**config.mk**
```make
export PLATFORM = asap7
export DESIGN_NAME = seq_detect_ctrl
export DESIGN_NICKNAME = d
export VERILOG_FILES = /design/src/rtl/seq_detect_pkg.sv /design/src/rtl/seq_match_core.sv /design/src/rtl/seq_detect_ctrl.sv
export SDC_FILE = /design/constraint.sdc
export NUM_CORES = 1
export LEC_CHECK = 0
export CORE_MARGIN = 1.2
export CORE_UTILIZATION = 60
export CORNER = BC
export CTS_CLUSTER_DIAMETER = 25
export DETAILED_ROUTE_END_ITERATION = 8
export DONT_BUFFER_PORTS = 1
export PLACE_DENSITY = 0.75
export SLEW_MARGIN = 20
export SYNTH_ARGS = -nofsm -noshare
export SYNTH_HDL_FRONTEND = slang
export SYNTH_SLANG_ARGS = --single-unit
```
**constraint.sdc**
```tcl
# times in ps, capacitances in fF
create_clock -name clk -period 465 [get_ports clk]
set_input_delay 93 -clock clk [delete_from_list [all_inputs] [get_ports clk]]
set_output_delay 93 -clock clk [all_outputs]
set_load 5 [all_outputs]
```
**src/rtl/seq_detect_pkg.sv**
```systemverilog
// Shared types and default sizing for the sequence-detector controller slice.
package seq_detect_pkg;

  typedef enum logic {
    S_IDLE  = 1'b0,
    S_SHIFT = 1'b1
  } state_t;

  localparam int WORD_W_DEF  = 8;
  localparam int PAT_MAX_DEF = 8;
  localparam int CNT_W_DEF   = 8;

endpackage

```
**src/rtl/seq_match_core.sv**
```systemverilog
// Programmable pattern matcher: history/fill tracking, latched configuration,
// masked compare and a saturating match counter.
module seq_match_core
  import seq_detect_pkg::*;
#(
  parameter int PAT_MAX = PAT_MAX_DEF,
  parameter int CNT_W   = CNT_W_DEF,
  parameter int LEN_W   = $clog2(PAT_MAX + 1)
) (
  input  logic               clk,
  input  logic               clr_n,
  input  logic               cfg_en,
  input  logic [PAT_MAX-1:0] cfg_pattern,
  input  logic [LEN_W-1:0]   cfg_len,
  input  logic               cfg_overlap,
  input  logic               cnt_clr,
  input  logic               bit_in,
  input  logic               bit_en,
  output logic               match,
  output logic [CNT_W-1:0]   match_cnt
);

  logic [PAT_MAX-1:0] pat_r;
  logic [PAT_MAX-1:0] hist_r;
  logic [PAT_MAX-1:0] hist_nxt_s;
  logic [PAT_MAX-1:0] mask_s;
  logic [LEN_W-1:0]   len_r;
  logic [LEN_W-1:0]   fill_r;
  logic [LEN_W-1:0]   fill_inc_s;
  logic [LEN_W-1:0]   len_clamp_s;
  logic [LEN_W:0]     fill_p1_s;
  logic               ovl_r;
  logic               hit_s;
  logic               match_r;
  logic [CNT_W-1:0]   cnt_r;

  // Next history, length mask, hit decision and clamped inputs.
  always_comb begin
    hist_nxt_s = {hist_r[PAT_MAX-2:0], bit_in};
    fill_p1_s  = {1'b0, fill_r} + {{LEN_W{1'b0}}, 1'b1};
    for (int i = 0; i < PAT_MAX; i++) begin
      mask_s[i] = (i < int'(len_r));
    end
    hit_s = bit_en && (len_r != {LEN_W{1'b0}}) && (fill_p1_s >= {1'b0, len_r}) &&
            ((hist_nxt_s & mask_s) == (pat_r & mask_s));
    if (fill_p1_s > (LEN_W + 1)'(PAT_MAX)) begin
      fill_inc_s = LEN_W'(PAT_MAX);
    end else begin
      fill_inc_s = fill_p1_s[LEN_W-1:0];
    end
    if (cfg_len > LEN_W'(PAT_MAX)) begin
      len_clamp_s = LEN_W'(PAT_MAX);
    end else begin
      len_clamp_s = cfg_len;
    end
  end

  // Configuration, history/fill and counter state; cnt_clr beats a same-edge hit.
  always_ff @(posedge clk) begin
    if (!clr_n) begin
      pat_r   <= {PAT_MAX{1'b0}};
      len_r   <= {LEN_W{1'b0}};
      ovl_r   <= 1'b1;
      hist_r  <= {PAT_MAX{1'b0}};
      fill_r  <= {LEN_W{1'b0}};
      match_r <= 1'b0;
      cnt_r   <= {CNT_W{1'b0}};
    end else begin
      match_r <= hit_s;
      if (cfg_en) begin
        pat_r  <= cfg_pattern;
        len_r  <= len_clamp_s;
        ovl_r  <= cfg_overlap;
        hist_r <= {PAT_MAX{1'b0}};
        fill_r <= {LEN_W{1'b0}};
      end else if (bit_en) begin
        hist_r <= hist_nxt_s;
        fill_r <= (hit_s && !ovl_r) ? {LEN_W{1'b0}} : fill_inc_s;
      end else begin
        hist_r <= hist_r;
        fill_r <= fill_r;
      end
      if (cnt_clr) begin
        cnt_r <= {CNT_W{1'b0}};
      end else if (hit_s && (cnt_r != {CNT_W{1'b1}})) begin
        cnt_r <= cnt_r + CNT_W'(1);
      end else begin
        cnt_r <= cnt_r;
      end
    end
  end

  assign match     = match_r;
  assign match_cnt = cnt_r;

endmodule

```
**src/rtl/seq_detect_ctrl.sv**
```systemverilog
// Word-to-serial sequencing controller feeding the programmable pattern matcher.
module seq_detect_ctrl
  import seq_detect_pkg::*;
#(
  parameter  int WORD_W  = WORD_W_DEF,
  parameter  int PAT_MAX = PAT_MAX_DEF,
  parameter  int CNT_W   = CNT_W_DEF,
  localparam int LEN_W   = $clog2(PAT_MAX + 1)
) (
  input  logic               clk,
  input  logic               clr_n,
  input  logic               cfg_we,
  input  logic [PAT_MAX-1:0] cfg_pattern,
  input  logic [LEN_W-1:0]   cfg_len,
  input  logic               cfg_overlap,
  input  logic               cnt_clr,
  input  logic               in_valid,
  input  logic [WORD_W-1:0]  in_data,
  output logic               in_ready,
  output logic               bit_out,
  output logic               bit_valid,
  output logic               match,
  output logic [CNT_W-1:0]   match_cnt,
  output logic               busy
);

  localparam int IDX_W = (WORD_W > 1) ? $clog2(WORD_W) : 1;
  localparam logic [IDX_W-1:0] IDX_LAST = IDX_W'(WORD_W - 1);
  localparam logic [IDX_W-1:0] IDX_PREV = IDX_W'(WORD_W - 2);

  state_t            state_r;
  logic [WORD_W-1:0] shreg_r;
  logic [IDX_W-1:0]  bit_idx_r;
  logic              bit_out_r;
  logic              bit_valid_r;
  logic              ready_r;
  logic              cfg_en_s;

  // Handshake/serializer FSM; ready_r tracks the next-cycle in_ready so it stays registered.
  always_ff @(posedge clk) begin
    if (!clr_n) begin
      state_r     <= S_IDLE;
      shreg_r     <= {WORD_W{1'b0}};
      bit_idx_r   <= {IDX_W{1'b0}};
      bit_out_r   <= 1'b0;
      bit_valid_r <= 1'b0;
      ready_r     <= 1'b1;
    end else begin
      case (state_r)
        S_IDLE: begin
          if (in_valid) begin
            shreg_r     <= in_data;
            bit_out_r   <= in_data[WORD_W-1];
            bit_valid_r <= 1'b1;
            bit_idx_r   <= {IDX_W{1'b0}};
            ready_r     <= 1'b0;
            state_r     <= S_SHIFT;
          end else begin
            bit_out_r   <= 1'b0;
            bit_valid_r <= 1'b0;
            ready_r     <= 1'b1;
          end
        end
        S_SHIFT: begin
          if (bit_idx_r == IDX_LAST) begin
            if (in_valid) begin
              shreg_r     <= in_data;
              bit_out_r   <= in_data[WORD_W-1];
              bit_valid_r <= 1'b1;
              bit_idx_r   <= {IDX_W{1'b0}};
              ready_r     <= 1'b0;
            end else begin
              bit_out_r   <= 1'b0;
              bit_valid_r <= 1'b0;
              ready_r     <= 1'b1;
              state_r     <= S_IDLE;
            end
          end else begin
            shreg_r     <= {shreg_r[WORD_W-2:0], 1'b0};
            bit_out_r   <= shreg_r[WORD_W-2];
            bit_valid_r <= 1'b1;
            bit_idx_r   <= bit_idx_r + IDX_W'(1);
            ready_r     <= (bit_idx_r == IDX_PREV);
          end
        end
        default: begin
          state_r     <= S_IDLE;
          bit_out_r   <= 1'b0;
          bit_valid_r <= 1'b0;
          ready_r     <= 1'b1;
        end
      endcase
    end
  end

  assign cfg_en_s  = cfg_we && (state_r == S_IDLE);
  assign in_ready  = clr_n && ready_r;
  assign bit_out   = bit_out_r;
  assign bit_valid = bit_valid_r;
  assign busy      = (state_r == S_SHIFT);

  seq_match_core #(
    .PAT_MAX(PAT_MAX),
    .CNT_W  (CNT_W),
    .LEN_W  (LEN_W)
  ) u_match (
    .clk        (clk),
    .clr_n      (clr_n),
    .cfg_en     (cfg_en_s),
    .cfg_pattern(cfg_pattern),
    .cfg_len    (cfg_len),
    .cfg_overlap(cfg_overlap),
    .cnt_clr    (cnt_clr),
    .bit_in     (bit_out_r),
    .bit_en     (bit_valid_r),
    .match      (match),
    .match_cnt  (match_cnt)
  );

endmodule
```
==> impl_metrics.yaml, run 1 <==
run_status:
  status: "finished clean"
critical_path:
  r2r-start: "bit_valid$_SDFF_PN0_"
  cp_cell_sequence: "INVx1 > BUFx3"
  cp.required_ps: 372
  worstSetupStartpointType: "flop"
  crit_fanout: 19
  max_stage_delay_ps: 90
  timing.rr.end: "bit_out$_SDFF_PN0_"
  crit_path_top_delay_cell: "DFFHQNx1"
  critPathCaptureType: "primary output"
  arrival_ps: 220
  r2r_slack_ps: 188
  worstRegToRegCells: 7
  setup.worst_path.class: "flop to primary output"
timing:
  fmax_ghz: 3.196
  final_hold_viol_count: 0
  min_period_ps: 312.9
  rsz0062_at_grt: "false"
  skew_ps: 3.469
  fin_tns_setup_ps: 0
  drv_slew: 0
  fin_crit_sh_pct: 67.29
  relSlewSlack_pct: 63.16
  setup_viol: 0
  tightestPinTransition_ps: 117.9
clock_network:
  cts_hold_buf: 0
  cts_buffers: 5
  clkTransAtPathRegs_ps: 29
  clockBufferDepth: 2
  cts_setup_buffers: 0
  numClockSinks: 46
  cts_tree: "built"
  insertion_delay_ps: 40
  root_buffer: "BUFx2"
  htree_levels: 2
  cts_resized: 0
floorplan:
  core_um2: 54.72
  dieArea_um2: 99.02
  io_pins: 39
  start_util_pct: 62.54
  dieHeight_um: 9.951
  rows: 27
  die_width_um: 9.951
drt:
  drc_errors: 0
  wire_per_inst_um: 1.696
  ant_nets: 0
  vias: 2131
  drt_first_pass_iters: 3
  drtIter0Drc: 22
  via_per_inst: 6.808
  wl_um: 531
placed_design:
  dp_hpwl_um: 392.6
  port_buffers: 0
  dpl_cell_area_um2: 34.51
  place.gp.congestion: 0.5556
global_route:
  grt_overflow_total: 0
  grt_usage_pct: 6.952
  grt_pass1_wl_um: 900
  grt_pass1_vias: 1985
  grt_max_degree: 32
synth:
  synth_cell_types: 30
  syn_inst: 266
  syn_area_um2: 34.22
  seq_area_frac_synth_pct: 39.20
  synth_fp_nets: 292
  synth_top_cell_area_share_pct: 39.20
  yosysWarnings: 1
  synth_flop_cell: "DFFHQNx1"
  ys_seq_elements: 46
  avgSynthCellArea_um2: 0.1286
  netlist_top_cells_area: "DFFHQNx1 (39%), OA211x2 (8.5%), NAND2x1 (7.7%)"
  synth_top_area_cell: "DFFHQNx1"
  synthArstFlopShare_pct: 0
layout:
  drive_gt1_share_pct: 34.36
  fin_area_um2: 35.23
  nFillCells: 310
  fin_util_pct: 64.38
  diodes: 0
  multiInputGateArea_um2: 18.08
  syn2layout_area_growth_pct: 2.941
  num-nets-final: 284
  final-seq-area_um2: 13.41
hold_path:
  hold_start: "u_match.ovl_r$_SDFFE_PN1P_"
  hold-path-cell-count: 2
  holdPathEnd: "u_match.ovl_r$_SDFFE_PN1P_"
  hp-class: "flop to flop"
power:
  p_leak_uw: 0.02190
  power_density_nw_per_um2: 8207
  ir_drop_v: 0.001985
flow_run:
  maxCapViolCount: 0
[cell type report]
type	count	share of cell area, %
clock buffers	8	2.028
inverters	29	3.601
multi-input cells	174	51.32
flip-flops and latches	46	38.08
well taps	54	4.470
repair buffers	2	0.4967
[worst max-delay path: cells and delay by family (launching register included)]
kind,cells,cell delay (ps)
flip-flops,1,90
buffers and inverters,2,86
[report_power, final]
group	switching, µW	internal (µW)	leakage, µW
combinational	20.1	25.6	0.0140
clock	47.3	30.1	0.000478
sequential	8.52	157	0.00744
[routing by layer]
| metal | global-route usage, % | routed length (µm) |
|---|---|---|
| M2 | 15.07 | 218 |
| M3 | 13.30 | 242 |
| M4 | 2.919 | 41 |
| M5 | 2.734 | 29 |
| M6 | 0 | 0 |
| M7 | 0 | 0 |
[through the flow]
stage / setup WS [ps] / power, µW / hold WS [ps] / std cells
6_report: 152.1 / 289.1 / 45.33 / 313
5_1_grt: 139.8 / 296.7 / 45.51 / 313
4_1_cts: 150.2 / 290.2 / 45.35 / 313
3_5_place_dp: 182.5 / 217.4 / 44.03 / 305
3_3_place_gp: 184.9 / 217.2 / 44.40 / 305
2_1_floorplan: 230.7 / 218.5 / 43.18 / 266
[logic make-up after synthesis]
kind of cell               Yosys count  synth area share [%]
AOI/OAI and AO/OA                   72                 23.56
xor gates and xnor gates            12                 5.624
adders and majority gates            1                0.3835
buffers and inverters               46                 7.968
DFF                                 46                 39.20
and+or+nand+nor                     89                 23.26
[synth_stat cells, types with 3 or more instances]
cell type,number
OR3x1,6
OA21x2,15
AND3x1,13
OA211x2,25
XOR2x2,7
NOR2x1,14
NAND2x1,30
XNOR2x2,5
INVx1,29
AO21x1,18
OAI21x1,6
OR4x1,4
DFFHQNx1,46
BUFx2,14
AND2x2,16
BUFx6f,3
[cell usage in the layout, fill, tap and decap left out, drive strengths merged]
cell type	Yosys	layout
OA31	2	2
OA21	15	15
OAI22	1	1
DFFHQN	46	46
XOR2	7	7
AO21	18	18
OR4	5	5
NOR2	14	14
OR3	7	7
AND3	14	14
AO31	1	1
OR5	1	1
XNOR2	5	5
AOI21	1	1
AND2	16	16
MAJ	1	1
OAI21	6	6
AO32	2	2
BUF	17	10
INV	29	29
OA211	25	25
NAND2	30	30
OR2	2	2
AO221	1	1
[registers in the layout, summed over array words and instances, names as in the netlist]
register,flops
u_match.match,1
u_match.len_r,4
u_match.match_cnt,8
bit_idx_r,3
u_match.fill_r,4
bit_out,1
bit_valid,1
shreg_r,7
ready_r,1
u_match.pat_r,8
u_match.hist_r,7
u_match.ovl_r,1
[how the worst max path moves through the flow]
| stage | start | endpoint |
|---|---|---|
| after floorplan | u_match.fill_r[1]$_SDFFE_PP0P_ | u_match.match_cnt[3]$_SDFFE_PP0P_ |
| after global placement | bit_valid$_SDFF_PN0_ | bit_out$_SDFF_PN0_ |
| after detailed placement | bit_valid$_SDFF_PN0_ | bit_out$_SDFF_PN0_ |
| after CTS | bit_valid$_SDFF_PN0_ | bit_valid |
| after global routing | bit_valid$_SDFF_PN0_ | bit_valid |
| final | bit_valid$_SDFF_PN0_ | bit_valid |
Power figures use the tool's default switching activity.
==> run 2: changes to the inputs <==
--- a/config.mk
+++ b/config.mk
@@ -5,8 +5,9 @@
 export SDC_FILE = /design/constraint.sdc
 export NUM_CORES = 1
 export LEC_CHECK = 0
+export ABC_AREA = 1
 export CORE_MARGIN = 1.2
-export CORE_UTILIZATION = 60
+export CORE_UTILIZATION = 57
 export CORNER = BC
 export CTS_CLUSTER_DIAMETER = 25
 export DETAILED_ROUTE_END_ITERATION = 8
==> constraint.sdc (replaced) <==
# times in ps, capacitances in fF
create_clock -name clk -period 285 [get_ports clk]
set_input_delay 57 -clock clk [delete_from_list [all_inputs] [get_ports clk]]
set_output_delay 57 -clock clk [all_outputs]
set_load 5 [all_outputs]
==> impl_metrics.yaml, run 2 <==
flow_run:
  maxCapViolCount: 0
global_route:
  grt_pass1_vias: 2253
  grt_pass1_wl_mm: 1.005
  grt_overflow_total: 0
  grt_usage_pct: 6.735
  grt_max_degree: 25
placed_design:
  dp_hpwl_um: 469.3
  dpl_cell_area_um2: 39.98
  port_buffers: 0
  place.gp.congestion: 0.5369
critical_path:
  critPathTopFamily: "simple AND/OR/NAND/NOR gates"
  cp.depth: 7
  worstRegToRegCells: 7
  crit_fanout: 8
  critPathCaptureType: "flop"
  cp_cell_sequence: "NOR2x1 > AND2x2 > NAND2x1 > OR4x1 > INVx2 > OAI21x1 > AOI21x1"
  crit_path_top_delay_cell: "OR4x1"
  setup.worst_path.class: "flop to flop"
  path_buf_inv: 1
  arrival_ps: 251
  cp.required_ps: 317
  max_stage_delay_ps: 55
  worstSetupStartpointType: "flop"
timing:
  final_hold_viol_count: 0
  fin_crit_sh_pct: 76.69
  fin_tns_setup_ps: 0
  drv_slew: 0
  skew_ps: 3.239
  rsz0062_at_grt: "false"
  min_period_ps: 218.6
  relSlewSlack_pct: 67.64
  tightestPinTransition_ps: 103.6
  fmax_ghz: 4.575
  setup_viol: 0
clock_network:
  clockBufferDepth: 2
  cts_setup_buffers: 0
  cts_buffers: 5
  clkTransAtPathRegs_ps: 31
  cts_hold_buf: 0
  cts_resized: 0
  root_buffer: "BUFx2"
  insertion_delay_ps: 40
  numClockSinks: 46
  cts_tree: "built"
  htree_levels: 2
layout:
  syn2layout_area_growth_pct: 4.008
  diodes: 0
  num-nets-final: 335
  fin_area_um2: 40.85
  drive_gt1_share_pct: 24.92
  final_cell_mix: "DFFHQNx1 (46), INVx1 (39), NOR2x1 (37)"
  layout_commonest_cell: "DFFHQNx1"
synth:
  avgSynthCellArea_um2: 0.1255
  synth_commonest_cells: "DFFHQNx1 (46), INVx1 (39), NOR2x1 (37), NAND2x1 (23), OAI21x1 (19)"
  synth_fp_nets: 339
  syn_inst: 313
  synth_cell_types: 34
  ys_seq_elements: 46
  synthArstFlopShare_pct: 0
  yosysMostFrequentCell: "DFFHQNx1"
  synth_flop_cell: "DFFHQNx1"
  synth_top_cell_area_share_pct: 34.15
  netlist_top_cells_area: "DFFHQNx1 (34%), NOR2x1 (8.2%), OAI21x1 (5.6%)"
  syn_area_um2: 39.28
  yosysWarnings: 1
  synth_top_area_cell: "DFFHQNx1"
  seq_area_frac_synth_pct: 34.15
power:
  p_seq_share_pct: 52.5
  switching_share_pct: 27.83
  switching_power_uw: 141.2
  intPower_uw: 366.0
  clockPowerShare_pct: 30.3
  p_leak_uw: 0.02458
  power.total_uw: 507.2
  power_density_nw_per_um2: 12420
  ir_drop_v: 0.003770
  combPwrFrac_pct: 17.2
floorplan:
  die_width_um: 10.70
  start_util_pct: 59.08
  core_um2: 66.48
  rows: 30
  dieHeight_um: 10.70
  dieArea_um2: 114.5
  io_pins: 39
drt:
  wl_um: 607
  drtIter0Drc: 41
  via_per_inst: 6.509
  drc_errors: 0
  drt_first_pass_iters: 3
  vias: 2402
  wire_per_inst_um: 1.645
  ant_nets: 0
hold_path:
  hold-path-cell-count: 2
  hp-class: "input pin to flop"
run_status:
  status: "finished clean"
-- run 2: path summary, 6_finish.rpt --
check | start | endpoint | slack (ps)
max reg2reg | u_match.match_cnt[0]$_SDFFE_PP0P_ | u_match.match_cnt[2]$_SDFFE_PP0P_ | 66
min reg2reg | u_match.ovl_r$_SDFFE_PN1P_ | u_match.fill_r[3]$_SDFFE_PP0P_ | 39
max | u_match.match_cnt[0]$_SDFFE_PP0P_ | u_match.match_cnt[2]$_SDFFE_PP0P_ | 66
min | clr_n | u_match.pat_r[7]$_SDFFE_PN0P_ | 13
-- run 2: final cells by class --
cell class                      instances  area (µm²)
Inverter                               50       2.406
Tap cell                               60       1.750
Timing Repair Buffer                    2      0.1750
Fill cell                             358       25.63
Multi-Input combinational cell        204       22.23
Clock buffer                            7      0.8748
Sequential cell                        46       13.41
-- run 2: cell families (layout without fill, tap and decap cells) --
logic type,Yosys count,after routing,synth area share [%]
simple gates,102,102,25.61
compound gates,86,86,24.46
buf+inv,63,59,9.243
flops,46,46,34.15
xor+xnor,16,16,6.533
-- run 2: layer usage --
| metal | share of wire, % | wire length (µm) | global-route usage [%] | vias up |
|---|---|---|---|---|
| M7 | 0 | 0 | 0 | - |
| M1 | - | - | - | 998 |
| M4 | 8.1 | 49 | 2.834 | 32 |
| M3 | 45 | 272 | 12.72 | 96 |
| M5 | 6.3 | 38 | 2.605 | 0 |
| M2 | 41 | 248 | 14.78 | 1276 |
| M6 | 0 | 0 | 0 | 0 |
-- run 2: stage by stage --
stage	util [%]	hold slack [ps]	setup WS, ps	std cells
2_1_floorplan	-	40.34	85.64	313
3_3_place_gp	60.13	41.17	72.51	362
3_5_place_dp	60.13	41.18	71.67	362
4_1_cts	61.45	11.06	67.70	369
5_1_grt	61.45	9.928	60.00	369
6_report	61.45	13.01	66.44	369
-- run 2: worst register-to-register path: stages, from the launching register on --
cell and delay, ps:
DFFHQNx1 53, NOR2x1 16, AND2x2 18, NAND2x1 11
OR4x1 55, INVx2 34, OAI21x1 13, AOI21x1 9
-- run 2: power by group through the flow --
stage                     registers, µW  clock network, µW  logic (µW)
final                               266                154        87.0
after global routing                267                162        91.3
after CTS                           266                155        87.5
after detailed placement            276                  0        87.1
after global placement              276                  0        86.8
after floorplan                     272                  0        89.7
